File: src/rtl/key_click_decoder_pkg.sv
// ---------------------------------------------------------------------------
// key_click_pkg
//   Shared definitions for the key click gesture decoder:
//   - 3-bit FSM state encodings (plain localparams so older tools that
//     dislike enums in ports/casez still accept them)
//   - default interval counts for a ~5 MHz..50 MHz class system clock
//   - packed struct bundling the four gesture pulse outputs
// ---------------------------------------------------------------------------
package key_click_pkg;

    // FSM state encoding
    localparam logic [2:0] ST_IDLE     = 3'd0;
    localparam logic [2:0] ST_PRESS1   = 3'd1;
    localparam logic [2:0] ST_HOLD     = 3'd2;
    localparam logic [2:0] ST_GAP      = 3'd3;
    localparam logic [2:0] ST_WAIT_REL = 3'd4;

    // Default parameter values
    localparam int DEF_CNT_WIDTH  = 24;
    localparam int DEF_LONG_CNT   = 5000000;
    localparam int DEF_DBL_CNT    = 2500000;
    localparam int DEF_REPEAT_CNT = 1000000;

    // Gesture pulses; at most one field is set in any cycle
    typedef struct packed {
        logic click;
        logic dbl;
        logic long_press;
        logic rpt;
    } kc_pulse_t;

endpackage

File: src/rtl/key_click_decoder.sv
// ---------------------------------------------------------------------------
// key_click_decoder
//   Classifies clean press/release pulses from a switch debouncer into
//   gestures: single click, double click, long press and auto-repeat while
//   held. One FSM plus one shared interval counter; all outputs are
//   registered one-cycle pulses.
//
// Ports
//   clk_i      in  system clock
//   rst_n_i    in  asynchronous reset, active low
//   press_i    in  1-cycle pulse: switch became pressed
//   release_i  in  1-cycle pulse: switch became released
//   click_o    out pulse: single short click confirmed
//   dbl_o      out pulse: double click
//   long_o     out pulse: long-press threshold reached
//   repeat_o   out pulse: auto-repeat tick while held after long_o
//   busy_o     out high whenever the FSM is not idle
// ---------------------------------------------------------------------------
module key_click_decoder
    import key_click_pkg::*;
#(
    parameter int CNT_WIDTH  = DEF_CNT_WIDTH,
    parameter int LONG_CNT   = DEF_LONG_CNT,
    parameter int DBL_CNT    = DEF_DBL_CNT,
    parameter int REPEAT_CNT = DEF_REPEAT_CNT
) (
    input  logic clk_i,
    input  logic rst_n_i,
    input  logic press_i,
    input  logic release_i,
    output logic click_o,
    output logic dbl_o,
    output logic long_o,
    output logic repeat_o,
    output logic busy_o
);

    // Elaboration-time parameter sanity checks
    localparam longint CNT_LIMIT = longint'(1) << CNT_WIDTH;

    if (LONG_CNT < 2 || longint'(LONG_CNT) >= CNT_LIMIT) begin : g_bad_long
        $error("key_click_decoder: LONG_CNT out of range");
    end
    if (DBL_CNT < 2 || longint'(DBL_CNT) >= CNT_LIMIT) begin : g_bad_dbl
        $error("key_click_decoder: DBL_CNT out of range");
    end
    if (REPEAT_CNT < 2 || longint'(REPEAT_CNT) >= CNT_LIMIT) begin : g_bad_rpt
        $error("key_click_decoder: REPEAT_CNT out of range");
    end

    // Terminal counter values: the transition fires on the edge where the
    // counter already holds *_CNT-1, i.e. *_CNT edges after state entry.
    localparam logic [CNT_WIDTH-1:0] LONG_LAST = CNT_WIDTH'(LONG_CNT - 1);
    localparam logic [CNT_WIDTH-1:0] DBL_LAST  = CNT_WIDTH'(DBL_CNT - 1);
    localparam logic [CNT_WIDTH-1:0] RPT_LAST  = CNT_WIDTH'(REPEAT_CNT - 1);
    localparam logic [CNT_WIDTH-1:0] CNT_MAX   = '1;

    logic [2:0]           state_d, state_q;
    logic [CNT_WIDTH-1:0] cnt_d, cnt_q;
    kc_pulse_t            pulse_d, pulse_q;
    logic                 busy_d, busy_q;

    // Simultaneous press and release is a protocol violation; both are
    // treated as absent while the counter keeps running.
    logic press_only, release_only;
    assign press_only   = press_i & ~release_i;
    assign release_only = release_i & ~press_i;

    always_comb begin
        state_d = state_q;
        cnt_d   = cnt_q + 1'b1;
        pulse_d = '0;

        case (state_q)
            ST_IDLE: begin
                // Counter is parked at zero so it cannot wrap while idle
                cnt_d = '0;
                if (press_only) begin
                    state_d = ST_PRESS1;
                end
            end

            ST_PRESS1: begin
                // Release takes priority over a coincident long timeout
                if (release_only) begin
                    state_d = ST_GAP;
                    cnt_d   = '0;
                end else if (cnt_q == LONG_LAST) begin
                    state_d            = ST_HOLD;
                    cnt_d              = '0;
                    pulse_d.long_press = 1'b1;
                end
            end

            ST_HOLD: begin
                if (release_only) begin
                    state_d = ST_IDLE;
                    cnt_d   = '0;
                end else if (cnt_q == RPT_LAST) begin
                    cnt_d       = '0;
                    pulse_d.rpt = 1'b1;
                end
            end

            ST_GAP: begin
                // Second press takes priority over a coincident gap timeout
                if (press_only) begin
                    state_d     = ST_WAIT_REL;
                    cnt_d       = '0;
                    pulse_d.dbl = 1'b1;
                end else if (cnt_q == DBL_LAST) begin
                    state_d       = ST_IDLE;
                    cnt_d         = '0;
                    pulse_d.click = 1'b1;
                end
            end

            ST_WAIT_REL: begin
                // No timeout here, so hold the counter at full scale rather
                // than let a very long second press wrap it.
                if (release_only) begin
                    state_d = ST_IDLE;
                    cnt_d   = '0;
                end else if (cnt_q == CNT_MAX) begin
                    cnt_d = cnt_q;
                end
            end

            default: begin
                state_d = ST_IDLE;
                cnt_d   = '0;
            end
        endcase

        busy_d = (state_d != ST_IDLE);
    end

    always_ff @(posedge clk_i or negedge rst_n_i) begin
        if (!rst_n_i) begin
            state_q <= ST_IDLE;
            cnt_q   <= '0;
            pulse_q <= '0;
            busy_q  <= 1'b0;
        end else begin
            state_q <= state_d;
            cnt_q   <= cnt_d;
            pulse_q <= pulse_d;
            busy_q  <= busy_d;
        end
    end

    assign click_o  = pulse_q.click;
    assign dbl_o    = pulse_q.dbl;
    assign long_o   = pulse_q.long_press;
    assign repeat_o = pulse_q.rpt;
    assign busy_o   = busy_q;

endmodule

File: config.mk
export PLATFORM = ihp-sg13g2
export DESIGN_NAME = key_click_decoder
export DESIGN_NICKNAME = d
export VERILOG_FILES = /design/src/rtl/key_click_decoder_pkg.sv /design/src/rtl/key_click_decoder.sv
export SDC_FILE = /design/constraint.sdc
export NUM_CORES = 1
export LEC_CHECK = 0
export ABC_AREA = 1
export BUFFER_PORTS_ARGS = -buffer_cell sg13g2_buf_2
export CAP_MARGIN = 20
export CORE_MARGIN = 30
export CORE_UTILIZATION = 42
export DETAILED_ROUTE_END_ITERATION = 16
export PLACE_DENSITY = 0.58
export SLEW_MARGIN = 10
export SYNTH_ARGS = -nofsm -noshare
export SYNTH_HDL_FRONTEND = slang
export SYNTH_SLANG_ARGS = --single-unit
File: constraint.sdc
create_clock -name clk_i -period 1.9 [get_ports clk_i]
set_input_delay 0.095 -clock clk_i [delete_from_list [all_inputs] [get_ports clk_i]]
set_output_delay 0.095 -clock clk_i [all_outputs]
set_load 0.1 [all_outputs]
* After elaboration in Yosys (flattened, before gate mapping) *
Cells that the tools add are included.

cells by class
  $add $sub $neg = 1
  equal/unequal tests = 9
  multiplexer cells = 26
  bitwise operators = 4
  reductions and logical operators = 3

operators by type and width
  cell                   number
  $mux 24                8
  $pmux 24 s4            1
  $add 24x1->24 const B  1
  $eq 24x20->1 const B   1
  $eq 24x22->1 const B   1
  $eq 24x23->1 const B   1
  $eq 24x24->1 const B   1
  $mux 3                 6
  $pmux 3 s4             1
  $mux 1                 9
  $eq 3x2->1 const B     2
  $eq 3x1->1 const B     1
  $eq 3x3->1 const B     1
  $logic_not 3->1        1
  $ne 3x3->1 const B     1
  $reduce_bool 3->1      1
  $and 1x1->1            2
  $mux 2                 1
  $not 1->1              2
  $reduce_or 2->1        1

storage, ports and cells
  register bits after elaboration = 32
  input bits = 4
  output and inout bits = 5
  word-level logic and storage cells = 50

* Depth between registers and ports, before layout *
Gate-level depths: netlist (run 1).

  depth in word-level cells = 5
  gate-level depth with buffers = 12
  depth with buffers taken out = 11

* Least setup slack after synthesis (run 1) *
Ideal clock, no wire load.

  path kind = register to register
  start point = reg cnt_q[0]
  end point = reg cnt_q[0]
  library setup time = 0.131 ns
  arrival = 1.564 ns
  required time = 1.769 ns
  path slack = 0.205 ns
  stages on the path, launching flop included = 13
  buffers on the path = 2
  clock period less this slack = 1.695 ns
  path through = dfrbpq_1 nand3_1 nor3_2 nand4_1 nor3_2 nand2_2 nor2b_2 nand3_1 nor3_2 nand4_1 buf_4 buf_8 o21ai_1

on the way
  cells in the longest elaborated chain, start to end = 4
  elaborated cells between the ends (all ways) = 15
  those cells by class = add/sub: 1; eq/ne: 5; mux: 9

ends and longest elaborated chain
  what                                            RTL line                  RTL
  from (decl)                                     key_click_decoder.sv:59   logic [CNT_WIDTH-1:0] cnt_d, cnt_q;
  from (signal assigned)                          key_click_decoder.sv:146  cnt_q <= cnt_d;
  $add 24x1->24 (tied with other cells)           key_click_decoder.sv:71   cnt_d = cnt_q + 1'b1;
  $mux 24, on equally long branches (2 in a row)  --
  $pmux 24 s4                                     key_click_decoder.sv:74   case (state_q)

Several ways; a longest one is shown, not always the timed one. The select of a mux whose other input is x is not followed.
A chain may end at the register's enable or synchronous reset.

* Worst setup path in the final report (run 1) *
  start point = reg cnt_q[0]
  end point = reg cnt_q[9]

The elaborated chain is that of the path after synthesis.

==> results.md, run 1 <==
* Crit path kind: register to register
* GRT Total Usage at 0.0383
* HP Class: primary input to register
* Worst path required time at 2.00 ns
* Maximum root-to-sink buffer count at 2
* Nets at 255
* Avg Vias per Cell at 6.22
* Starting Density at 0.440
* DP Area at 3300 um2
* Netlist cell types at 20
* Worst path arrival time at 1.87 ns
* Clk Latency, worst-skew pair at 0.23 ns
* Worst Tran Pin Value at ~0.41 ns
* Tap cells at 0
* 1st-iter DRT viols at 46
* Largest net degree at the start of global routing at 9
* Drt total wl at around 5700 um
* Crit path time final at between 1.5 and 2 ns
* GR Layer Usage Metal3 at 0.0638
* Commonest non-fill, non-tap cell in the layout: nand2_1
* Setup TNS at 0 ns
* Placer congestion estimate at between 0.4 and 0.5
* TritonRoute pass-1 iters at 4
* Clk network pwr share at 0.199
* Synthesized instance count at 216
* Period utilization at 0.927
* Vias at 1,549
* Post-route DRC at 0
* GR peak layer: Metal2
* Die Wd at around 150 um
* Max Fclk at 568 MHz
* Pleak at ~250 nW
* Area grow syn2layout at 9.17%
* Min-Delay Endpoint: dbl_o
* Yosys warns at 1
* Clock transition at the registers of the reported paths at 0.04 ns
* Core area at 7190 um2
* Ant. Diodes at 0
* H-tree depth at 3
* CTS Buf Count at 9
* Final Power at 0.00166 W
* Synth Register Bits at 32
* RSZ-0062 raised after global routing: yes
* Port bufs at 8
* Critical-path maximum fanout at 4
* Metal4 Use GR at 0
* Hold Startpoint: press_i
* Area of the mapped netlist at between 3000 and 4000 um2
* Non-filler cells, final at 249
* Sw frac at 0.243
* Clock tree sinks at 32
* Final setup vio count at 0
* Die outline height at 147 um
* Initial antenna violation count at 0
* Fill cells at 431
* Clock skew at 0.00612 ns
* Critical Path Source Type: register
* Capturing point of the worst reg2reg path: cnt_q[9]
* Worst slew margin at 0.837
* DRT antenna net count at 0
* Peak VDD IR at 0.00412 V
* Combinational power share at 0.192
* First-pass GRT wire length at 9130 um
* R2R Setup Slk at about 0.14 ns
* Root Driver: buf_4
* Sequential area share after synthesis at 0.495
* Avg Cell Area, Syn at 14.6 um2
* CTS tree: built
* Die area at 21,600 um2
* Slew Viols, Final at 0
* DP HPWL at 4360 um
* Congestion Overflow GR at 0
* Reg2Reg Depth at 11
* Critical path capture point type: register
* Placement Rows at 22
* Fin. Hold Viols at 0
* Max-fanout violation count at 0
* Avg WL per Cell at roughly 23 um
* Io pins at 9
* Inst Count DP at approximately 240
* Vias in the first global route at 1,581
* Share of layout cells above drive strength 1 at 0.100
* Reg power frac at 0.609
* Launching point of the worst reg2reg path: cnt_q[0]
* Design area at 3450 um2
* Syn nets at 220
* Switching pwr at 0.000404 W
* Max cap viols at 0
* Int Power at 0.00126 W
* GRT Metal2 Usage at 0.0928
* Status: completed
* Most frequent cells in the layout: nand2_1 (36), inv_1 (34), dfrbpq_1 (32), nor2_1 (19), nand3_1 (19)
* Worst hold stages at 3
* PwrDens at about 480 nW/um2
critical path, stage by stage, from the launching register on:
cell      delay [ns]
dfrbpq_1        0.22
nand3_1         0.17
nor3_2          0.12
buf_1           0.14
nand2_1         0.14
nor3_1          0.13
nand3b_1        0.16
o21ai_1         0.18
and2_1          0.14
nand2_2         0.10
o21ai_1         0.08
o21ai_1         0.07
area by class of cell:
class | count | area (um2) | area share
inverters | 34 | 185 | 0.0536
clock buffers | 9 | 131 | 0.0378
repair buffers | 27 | 218 | 0.0630
multi-input cells | 147 | 1350 | 0.392
flip-flops and latches | 32 | 1570 | 0.454
power by group through the flow:
stage                     clock network (W)  registers (W)  logic, W
after detailed placement                  0        0.00102  0.000309
after global routing               0.000364        0.00102  0.000359
after CTS                          0.000338        0.00101  0.000311
final                              0.000332        0.00101  0.000319
after global placement                    0        0.00102  0.000312
after floorplan                           0        0.00106  0.000176
logic make-up (layout without fill, tap and decap cells):
kind of cell / after synthesis / in the layout / share of synthesized area
AND/OR/NAND/NOR: 117 / 117 / 0.326
XOR/XNOR: 8 / 8 / 0.0367
flip-flops: 32 / 32 / 0.495
buffers and inverters: 37 / 70 / 0.0780
AO/OA/AOI/OAI: 22 / 22 / 0.0642
through the flow:
| step | hold slack, ns | worst slack, ns | util |
|---|---|---|---|
| floorplan | 0.192 | 0.205 | - |
| global placement | 0.308 | 0.0545 | 0.459 |
| detailed placement | 0.315 | 0.0682 | 0.459 |
| CTS | 0.0715 | 0.0436 | 0.477 |
| global route | 0.0949 | -0.0418 | 0.481 |
| finish | 0.0839 | 0.138 | 0.481 |
layer usage:
layer   vias up  wire, um  part of all wire
Metal5        -        24            0.0042
Metal4        3       111             0.019
Metal3       32      2640              0.46
Metal2      706      2940              0.51
Metal1      808         -                 -
cells in the mapped netlist (all sizes together):
| library cell | instances | area share |
|---|---|---|
| nand2 | 38 | 0.088 |
| inv | 34 | 0.058 |
| dfrbpq | 32 | 0.50 |
| nand3 | 19 | 0.054 |
| nor2 | 19 | 0.044 |
| nor3 | 15 | 0.052 |
| o21ai | 15 | 0.043 |
| nand4 | 11 | 0.038 |
| xnor2 | 8 | 0.037 |
| a21oi | 6 | 0.017 |
| nand2b | 5 | 0.014 |
| nor4 | 5 | 0.017 |
| buf | 3 | 0.019 |
| and2 | 2 | 0.0057 |
| nand3b | 2 | 0.0080 |
| a21o | 1 | 0.0040 |
| nor2b | 1 | 0.0040 |
worst max path at each step:
stage | start | end | cells after the start
floorplan | cnt_q[0] | cnt_q[0] | 12
global placement | cnt_q[0] | cnt_q[9] | 11
detailed placement | cnt_q[0] | cnt_q[9] | 11
CTS | cnt_q[0] | cnt_q[9] | 11
global route | cnt_q[0] | cnt_q[9] | 11
finish | cnt_q[0] | cnt_q[9] | 11
timing repair:
action | CTS | global route
setup buffers | 0 | 3
endpoints found under the setup margin | 0 | 14
endpoints found under the hold margin | 0 | 0
resized for setup | 0 | 1
hold buffers | 0 | 0
flip-flops by register name, summed over array words and instances, names as in the netlist:
register	count
long_o	1
state_q	3
repeat_o	1
busy_o	1
dbl_o	1
cnt_q	24
click_o	1
(Power assumes the default switching activity.)
==> run 2, diff against run 1 <==
CELL_PAD_IN_SITES_DETAIL_PLACEMENT = 1   (was default)
CELL_PAD_IN_SITES_GLOBAL_PLACEMENT = 1   (was default)
PLACE_DENSITY = default   (was 0.58)
PLACE_DENSITY_LB_ADDON = 0.1   (was default)
==> run 2 against run 1 <==
Net effect:
- non-clock buffer count increased by 10
- largest cell class unchanged
- flip-flop and latch count unchanged
- final cell count increased by 4.0%
- clock-buffer cell count unchanged
- via count increased by 5.4%
- clock power about the same
==> results.md, run 2 (synthesis results as in run 1) <==
* Launching point of the worst reg2reg path: cnt_q[0] (unchanged)
* Status: completed (unchanged)
* GRT Total Usage at 0.0411 (was 0.0383)
* Initial antenna violation count at 0 (unchanged)
* Maximum root-to-sink buffer count at 2 (unchanged)
* Most frequent cells in the layout: nand2_1 (36), inv_1 (34), dfrbpq_1 (31), buf_1 (25), nand3_1 (19) (was nand2_1 (36), inv_1 (34), dfrbpq_1 (32), nor2_1 (19), nand3_1 (19))
* Drt total wl at 6520 um (was 5720 um)
* DP HPWL at 4990 um (was 4360 um)
* Port bufs at 8 (unchanged)
* Tap cells at 0 (unchanged)
* Congestion Overflow GR at 0 (unchanged)
* Pleak at 216 nW (was 246 nW)
* Top flop regs: cnt_q x24, state_q x3 (unchanged)
* Largest net degree at the start of global routing at 9 (unchanged)
* CTS tree: built (unchanged)
* Clk Latency, worst-skew pair at 0.23 ns (about the same)
* Io pins at 9 (unchanged)
* Die Wd at 147 um (unchanged)
* Crit path kind: register to register (unchanged)
* DP Area at 3290 um2 (was 3300 um2)
* Slowest stage cell, crit path: dfrbpq_2 (was dfrbpq_1)
* Die outline height at 147 um (unchanged)
* Root Driver: buf_4 (unchanged)
* Period utilization at 0.955 (was 0.927)
* TritonRoute pass-1 iters at 4 (unchanged)
* Peak VDD IR at 0.00257 V (was 0.00412 V)
* Reg2Reg Depth at 12 (was 11)
* Worst path arrival time at 1.90 ns (was 1.87 ns)
* Share of layout cells above drive strength 1 at 0.116 (was 0.100)
* DRT antenna net count at 0 (unchanged)
* Capturing point of the worst reg2reg path: cnt_q[9] (unchanged)
* Area grow syn2layout at 11.6% (was 9.17%)
* Max cap viols at 0 (unchanged)
* Crit path largest cell delay at 0.21 ns (was 0.22 ns)
* HP Class: primary input to async pin (was primary input to register)
* Post-route DRC at 0 (unchanged)
* R2R Setup Slk at 0.09 ns (was 0.14 ns)
* Top reg by flops: cnt_q (unchanged)
* Starting Density at 0.440 (unchanged)
* Hold buffers post-CTS at 0 (unchanged)
* Crit path time final at 1.81 ns (was 1.76 ns)
* CTS Buf Count at 9 (unchanged)
* Critical path capture point type: register (unchanged)
* Fin. Hold Viols at 0 (unchanged)
* Nets at 265 (was 255)
* Critical-path maximum fanout at 8 (was 4)
* Die area at 21,600 um2 (unchanged)
* Placement Rows at 22 (unchanged)
* Vias at 1,632 (was 1,549)
* Ant. Diodes at 0 (unchanged)
* CP cell instances: nand3_1 > nor3_2 > nand4_1 > nor3_2 > nand2_2 > nor2b_2 > nand3_1 > nor3_2 > nand4_1 > buf_2 > buf_2 > o21ai_1 (was nand3_1 > nor3_2 > buf_1 > nand2_1 > nor3_1 > nand3b_1 > o21ai_1 > and2_1 > nand2_2 > o21ai_1 > o21ai_1)
* Slew Viols, Final at 0 (unchanged)
* H-tree depth at 3 (unchanged)
* Avg WL per Cell at 25.2 um (was 23.0 um)
* PwrDens at 477 nW/um2 (was 481 nW/um2)
* Design area at 3530 um2 (was 3450 um2)
* Critical Path Source Type: register (unchanged)
* Worst path required time at 1.99 ns (was 2.00 ns)
* Final setup vio count at 0 (unchanged)
* Flip-flop count of the largest register after layout at 24 (unchanged)
* First-pass GRT wire length at 9890 um (was 9130 um)
* Clock tree sinks at 32 (unchanged)
* Worst Tran Pin Value at 0.470 ns (was 0.408 ns)
* Clock transition at the registers of the reported paths at 0.04 ns (about the same)
* Worst slew margin at 0.813 (was 0.837)
* Clock skew at 0.0117 ns (was 0.00612 ns)
* Max-fanout violation count at 0 (unchanged)
* Commonest non-fill, non-tap cell in the layout: nand2_1 (unchanged)
* Max Fclk at 551 MHz (was 568 MHz)
* Core area at 7190 um2 (unchanged)
* 1st-iter DRT viols at 70 (was 46)
* Cell mode on critical path: nor3_2 (was o21ai_1)
* Vias in the first global route at 1,560 (was 1,581)
* Final Power at 0.00168 W (was 0.00166 W)
* Placer congestion estimate at 0.508 (was 0.477)
* Avg Vias per Cell at 6.30 (was 6.22)
[run 2: changes by cell type in the layout (fill, tap and decap cells not counted)]
| cell | previous run | this run |
|---|---|---|
| buf_2 | 8 | 12 |
| dfrbpq_1 | 32 | 31 |
| nor2_2 | 0 | 1 |
| nor2_1 | 19 | 18 |
| buf_4 | 10 | 9 |
| buf_1 | 18 | 25 |
| dfrbpq_2 | 0 | 1 |
[run 2: where the power goes]
group,switching [W],internal (W)
Clock,0.000161,0.000173
Combinational,0.000240,0.0000939
Sequential,0.0000252,0.000991
Total,0.000426,0.00126
[run 2: stage by stage]
step | utilization | setup TNS, ns | hold WS (ns) | cells | setup slack [ns]
6_report | 0.492 | 0 | 0.0982 | 259 | 0.0855
3_3_place_gp | 0.458 | 0 | 0.310 | 237 | 0.182
5_1_grt | 0.492 | -0.200 | 0.0844 | 259 | -0.0406
3_5_place_dp | 0.458 | 0 | 0.322 | 237 | 0.0869
4_1_cts | 0.477 | 0 | 0.0883 | 246 | 0.0616
2_1_floorplan | - | 0 | 0.192 | 216 | 0.205
[run 2: metal layers]
| metal | wire, um | vias to the layer above | part of all wire | global-route usage |
|---|---|---|---|---|
| Metal5 | 0 | - | 0 | 0 |
| Metal4 | 206 | 0 | 0.032 | 0 |
| Metal3 | 2880 | 31 | 0.44 | 0.0656 |
| Metal2 | 3430 | 767 | 0.53 | 0.103 |
| Metal1 | - | 834 | - | - |
[run 2: how the worst max path moves through the flow]
stage                     startpoint  endpoint  slack, ns  cells past startpoint
after floorplan             cnt_q[0]  cnt_q[0]       0.20                     12
after global placement      cnt_q[0]  cnt_q[0]       0.18                     12
after detailed placement    cnt_q[0]  cnt_q[0]       0.09                     12
after CTS                   cnt_q[0]  cnt_q[0]       0.06                     12
after global routing        cnt_q[1]  cnt_q[9]      -0.04                     12
final                       cnt_q[0]  cnt_q[9]       0.09                     12
[run 2: what timing repair did]
item,4_1_cts,5_1_grt
setup endpoints to repair,0,18
setup buffers,0,13
endpoints found under the hold margin,0,0
gates resized for setup,0,6
[run 2: area by class of cell]
type / instances / area, um2
inverter: 34 / 185
fill: 514 / 3650
clock buffer: 9 / 131
multi-input combinational: 147 / 1360
timing repair buffer: 37 / 290
sequential: 32 / 1570
[run 2: critical path, delay by kind of cell (launching register included)]
kind / cells / cell delay, ns
compound gates: 1 / 0.05
buf+inv: 2 / 0.26
flops: 1 / 0.21
simple gates: 9 / 1.18
==> run 3, diff against run 2 <==
MAX_ROUTING_LAYER = Metal4   (was default)
==> run 3 against run 2 <==
Net effect:
- sequential share of layout area stayed put
- critical path depth stayed put
- combinational power hardly changed
- worst setup slack worse by 0.014 ns
- cell area stayed put
- largest cell class unchanged
==> results.md, run 3 (synthesis results as in run 1) <==
* Starting Density at 0.440 (unchanged)
* Share of layout cells above drive strength 1 at 0.116 (unchanged)
* Worst slew margin at 0.813 (about the same)
* Top reg by flops: cnt_q (unchanged)
* Critical path capture point type: register (unchanged)
* First-pass GRT wire length at 9960 um (was 9890 um)
* Die Wd at 147 um (unchanged)
* Placer congestion estimate at 0.627 (was 0.508)
* CP cell instances: nand3_1 > nor3_2 > nand4_1 > nor3_2 > nand2_2 > nor2b_2 > nand3_1 > nor3_2 > nand4_1 > buf_2 > buf_2 > o21ai_1 (unchanged)
* Avg Vias per Cell at 6.36 (was 6.30)
* Critical-path maximum fanout at 8 (unchanged)
* Die outline height at 147 um (unchanged)
* Initial antenna violation count at 0 (unchanged)
* Nets at 265 (unchanged)
* Largest net degree at the start of global routing at 9 (unchanged)
* Status: completed (unchanged)
* Crit path largest cell delay at 0.21 ns (about the same)
* Post-route DRC at 0 (unchanged)
* Peak VDD IR at 0.00256 V (was 0.00257 V)
* Period utilization at 0.962 (was 0.955)
* Ant. Diodes at 0 (unchanged)
* Crit path time final at 1.83 ns (was 1.81 ns)
* HP Class: primary input to async pin (unchanged)
* Clock skew at 0.0118 ns (was 0.0117 ns)
* CTS tree: built (unchanged)
* Core area at 7190 um2 (unchanged)
* Slew Viols, Final at 0 (unchanged)
* CTS Buf Count at 9 (unchanged)
* Congestion Overflow GR at 0 (unchanged)
* Worst Tran Pin Value at 0.469 ns (was 0.470 ns)
* Max cap viols at 0 (unchanged)
* Reg2Reg Depth at 12 (unchanged)
* Tap cells at 0 (unchanged)
* Most frequent cells in the layout: nand2_1 (36), inv_1 (34), dfrbpq_1 (31), buf_1 (25), nand3_1 (19) (unchanged)
* GRT Total Usage at 0.0570 (was 0.0411)
* Io pins at 9 (unchanged)
* DRT antenna net count at 0 (unchanged)
* Final Power at 0.00169 W (was 0.00168 W)
* H-tree depth at 3 (unchanged)
* Vias at 1,648 (was 1,632)
* Port bufs at 8 (unchanged)
* Slowest stage cell, crit path: dfrbpq_2 (unchanged)
* PwrDens at 478 nW/um2 (was 477 nW/um2)
* Max-fanout violation count at 0 (unchanged)
* Clock transition at the registers of the reported paths at 0.04 ns (about the same)
* Worst path arrival time at 1.92 ns (was 1.90 ns)
* Clk Latency, worst-skew pair at 0.23 ns (about the same)
* Top flop regs: cnt_q x24, state_q x3 (unchanged)
* Max Fclk at 547 MHz (was 551 MHz)
* Flip-flop count of the largest register after layout at 24 (unchanged)
* Area grow syn2layout at 11.6% (unchanged)
* Root Driver: buf_4 (unchanged)
* Critical Path Source Type: register (unchanged)
* Pleak at 216 nW (unchanged)
* Commonest non-fill, non-tap cell in the layout: nand2_1 (unchanged)
* Die area at 21,600 um2 (unchanged)
* Avg WL per Cell at 25.2 um (about the same)
* DP HPWL at 4990 um (unchanged)
* Hold buffers post-CTS at 0 (unchanged)
* Clock tree sinks at 32 (unchanged)
* Final setup vio count at 0 (unchanged)
* Fin Hold WS at 0.0975 ns (was 0.0982 ns)
* TritonRoute pass-1 iters at 4 (unchanged)
* Cell mode on critical path: nor3_2 (unchanged)
* Maximum root-to-sink buffer count at 2 (unchanged)
* 1st-iter DRT viols at 80 (was 70)
* Worst path required time at 1.99 ns (about the same)
* Fin. Hold Viols at 0 (unchanged)
* Placement Rows at 22 (unchanged)
* Crit path kind: register to register (unchanged)
* Vias in the first global route at 1,574 (was 1,560)
* Drt total wl at 6540 um (was 6520 um)
==> run 3: cell counts in the layout (fill, tap and decap cells not counted) <==
Identical to the previous run, type by type.
==> run 3: cell type report <==
cell class | count | area, um2
clock buffer | 9 | 131
fill | 514 | 3650
inverter | 34 | 185
multi-input combinational | 147 | 1360
sequential | 32 | 1570
timing repair buffer | 37 | 290
==> run 3: layer usage <==
layer / wire length, um / part of all wire / vias to the layer above / GRT usage
Metal1: - / - / 835 / -
Metal2: 3470 / 0.53 / 778 / 0.100
Metal3: 2880 / 0.44 / 35 / 0.0677
Metal4: 181 / 0.028 / 0 / 0
Metal5: 0 / 0 / - / -
==> run 3: where the power goes <==
group / switching, W / internal, W
logic: 0.000242 / 0.0000939
clock network: 0.000162 / 0.000173
registers: 0.0000255 / 0.000991
total: 0.000429 / 0.00126
==> run 3: through the flow <==
step / area (um2) / TNS, ns / setup slack (ns) / util / instances
2_1_floorplan: 3160 / 0 / 0.205 / - / 216
3_3_place_gp: 3290 / 0 / 0.182 / 0.458 / 237
3_5_place_dp: 3290 / 0 / 0.0869 / 0.458 / 237
4_1_cts: 3420 / 0 / 0.0616 / 0.477 / 246
5_1_grt: 3530 / -0.209 / -0.0407 / 0.492 / 259
6_report: 3530 / 0 / 0.0715 / 0.492 / 259
==> run 3: path summary, 6_finish.rpt <==
| kind | start | to | slack [ns] |
|---|---|---|---|
| min in group clk_i | press_i | dbl_o | 0.11 |
| worst min-delay path | rst_n_i | cnt_q[22] | 0.1 |
| worst min register to register | cnt_q[0] | cnt_q[0] | 0.32 |
| worst max-delay path | cnt_q[0] | cnt_q[9] | 0.07 |
| max in group asynchronous | rst_n_i | dbl_o | 1.35 |
| worst max register to register | cnt_q[0] | cnt_q[9] | 0.07 |
==> run 3: timing repair <==
action	in CTS	in global routing
setup buffers	0	13
endpoints found under the setup margin	0	18
gates resized for setup	0	6
==> run 3: worst max-delay path: cells and delay by family (launching register included) <==
| family | cells | cell delay (ns) |
|---|---|---|
| flops | 1 | 0.21 |
| simple gates | 9 | 1.19 |
| buf+inv | 2 | 0.26 |
| compound gates | 1 | 0.05 |
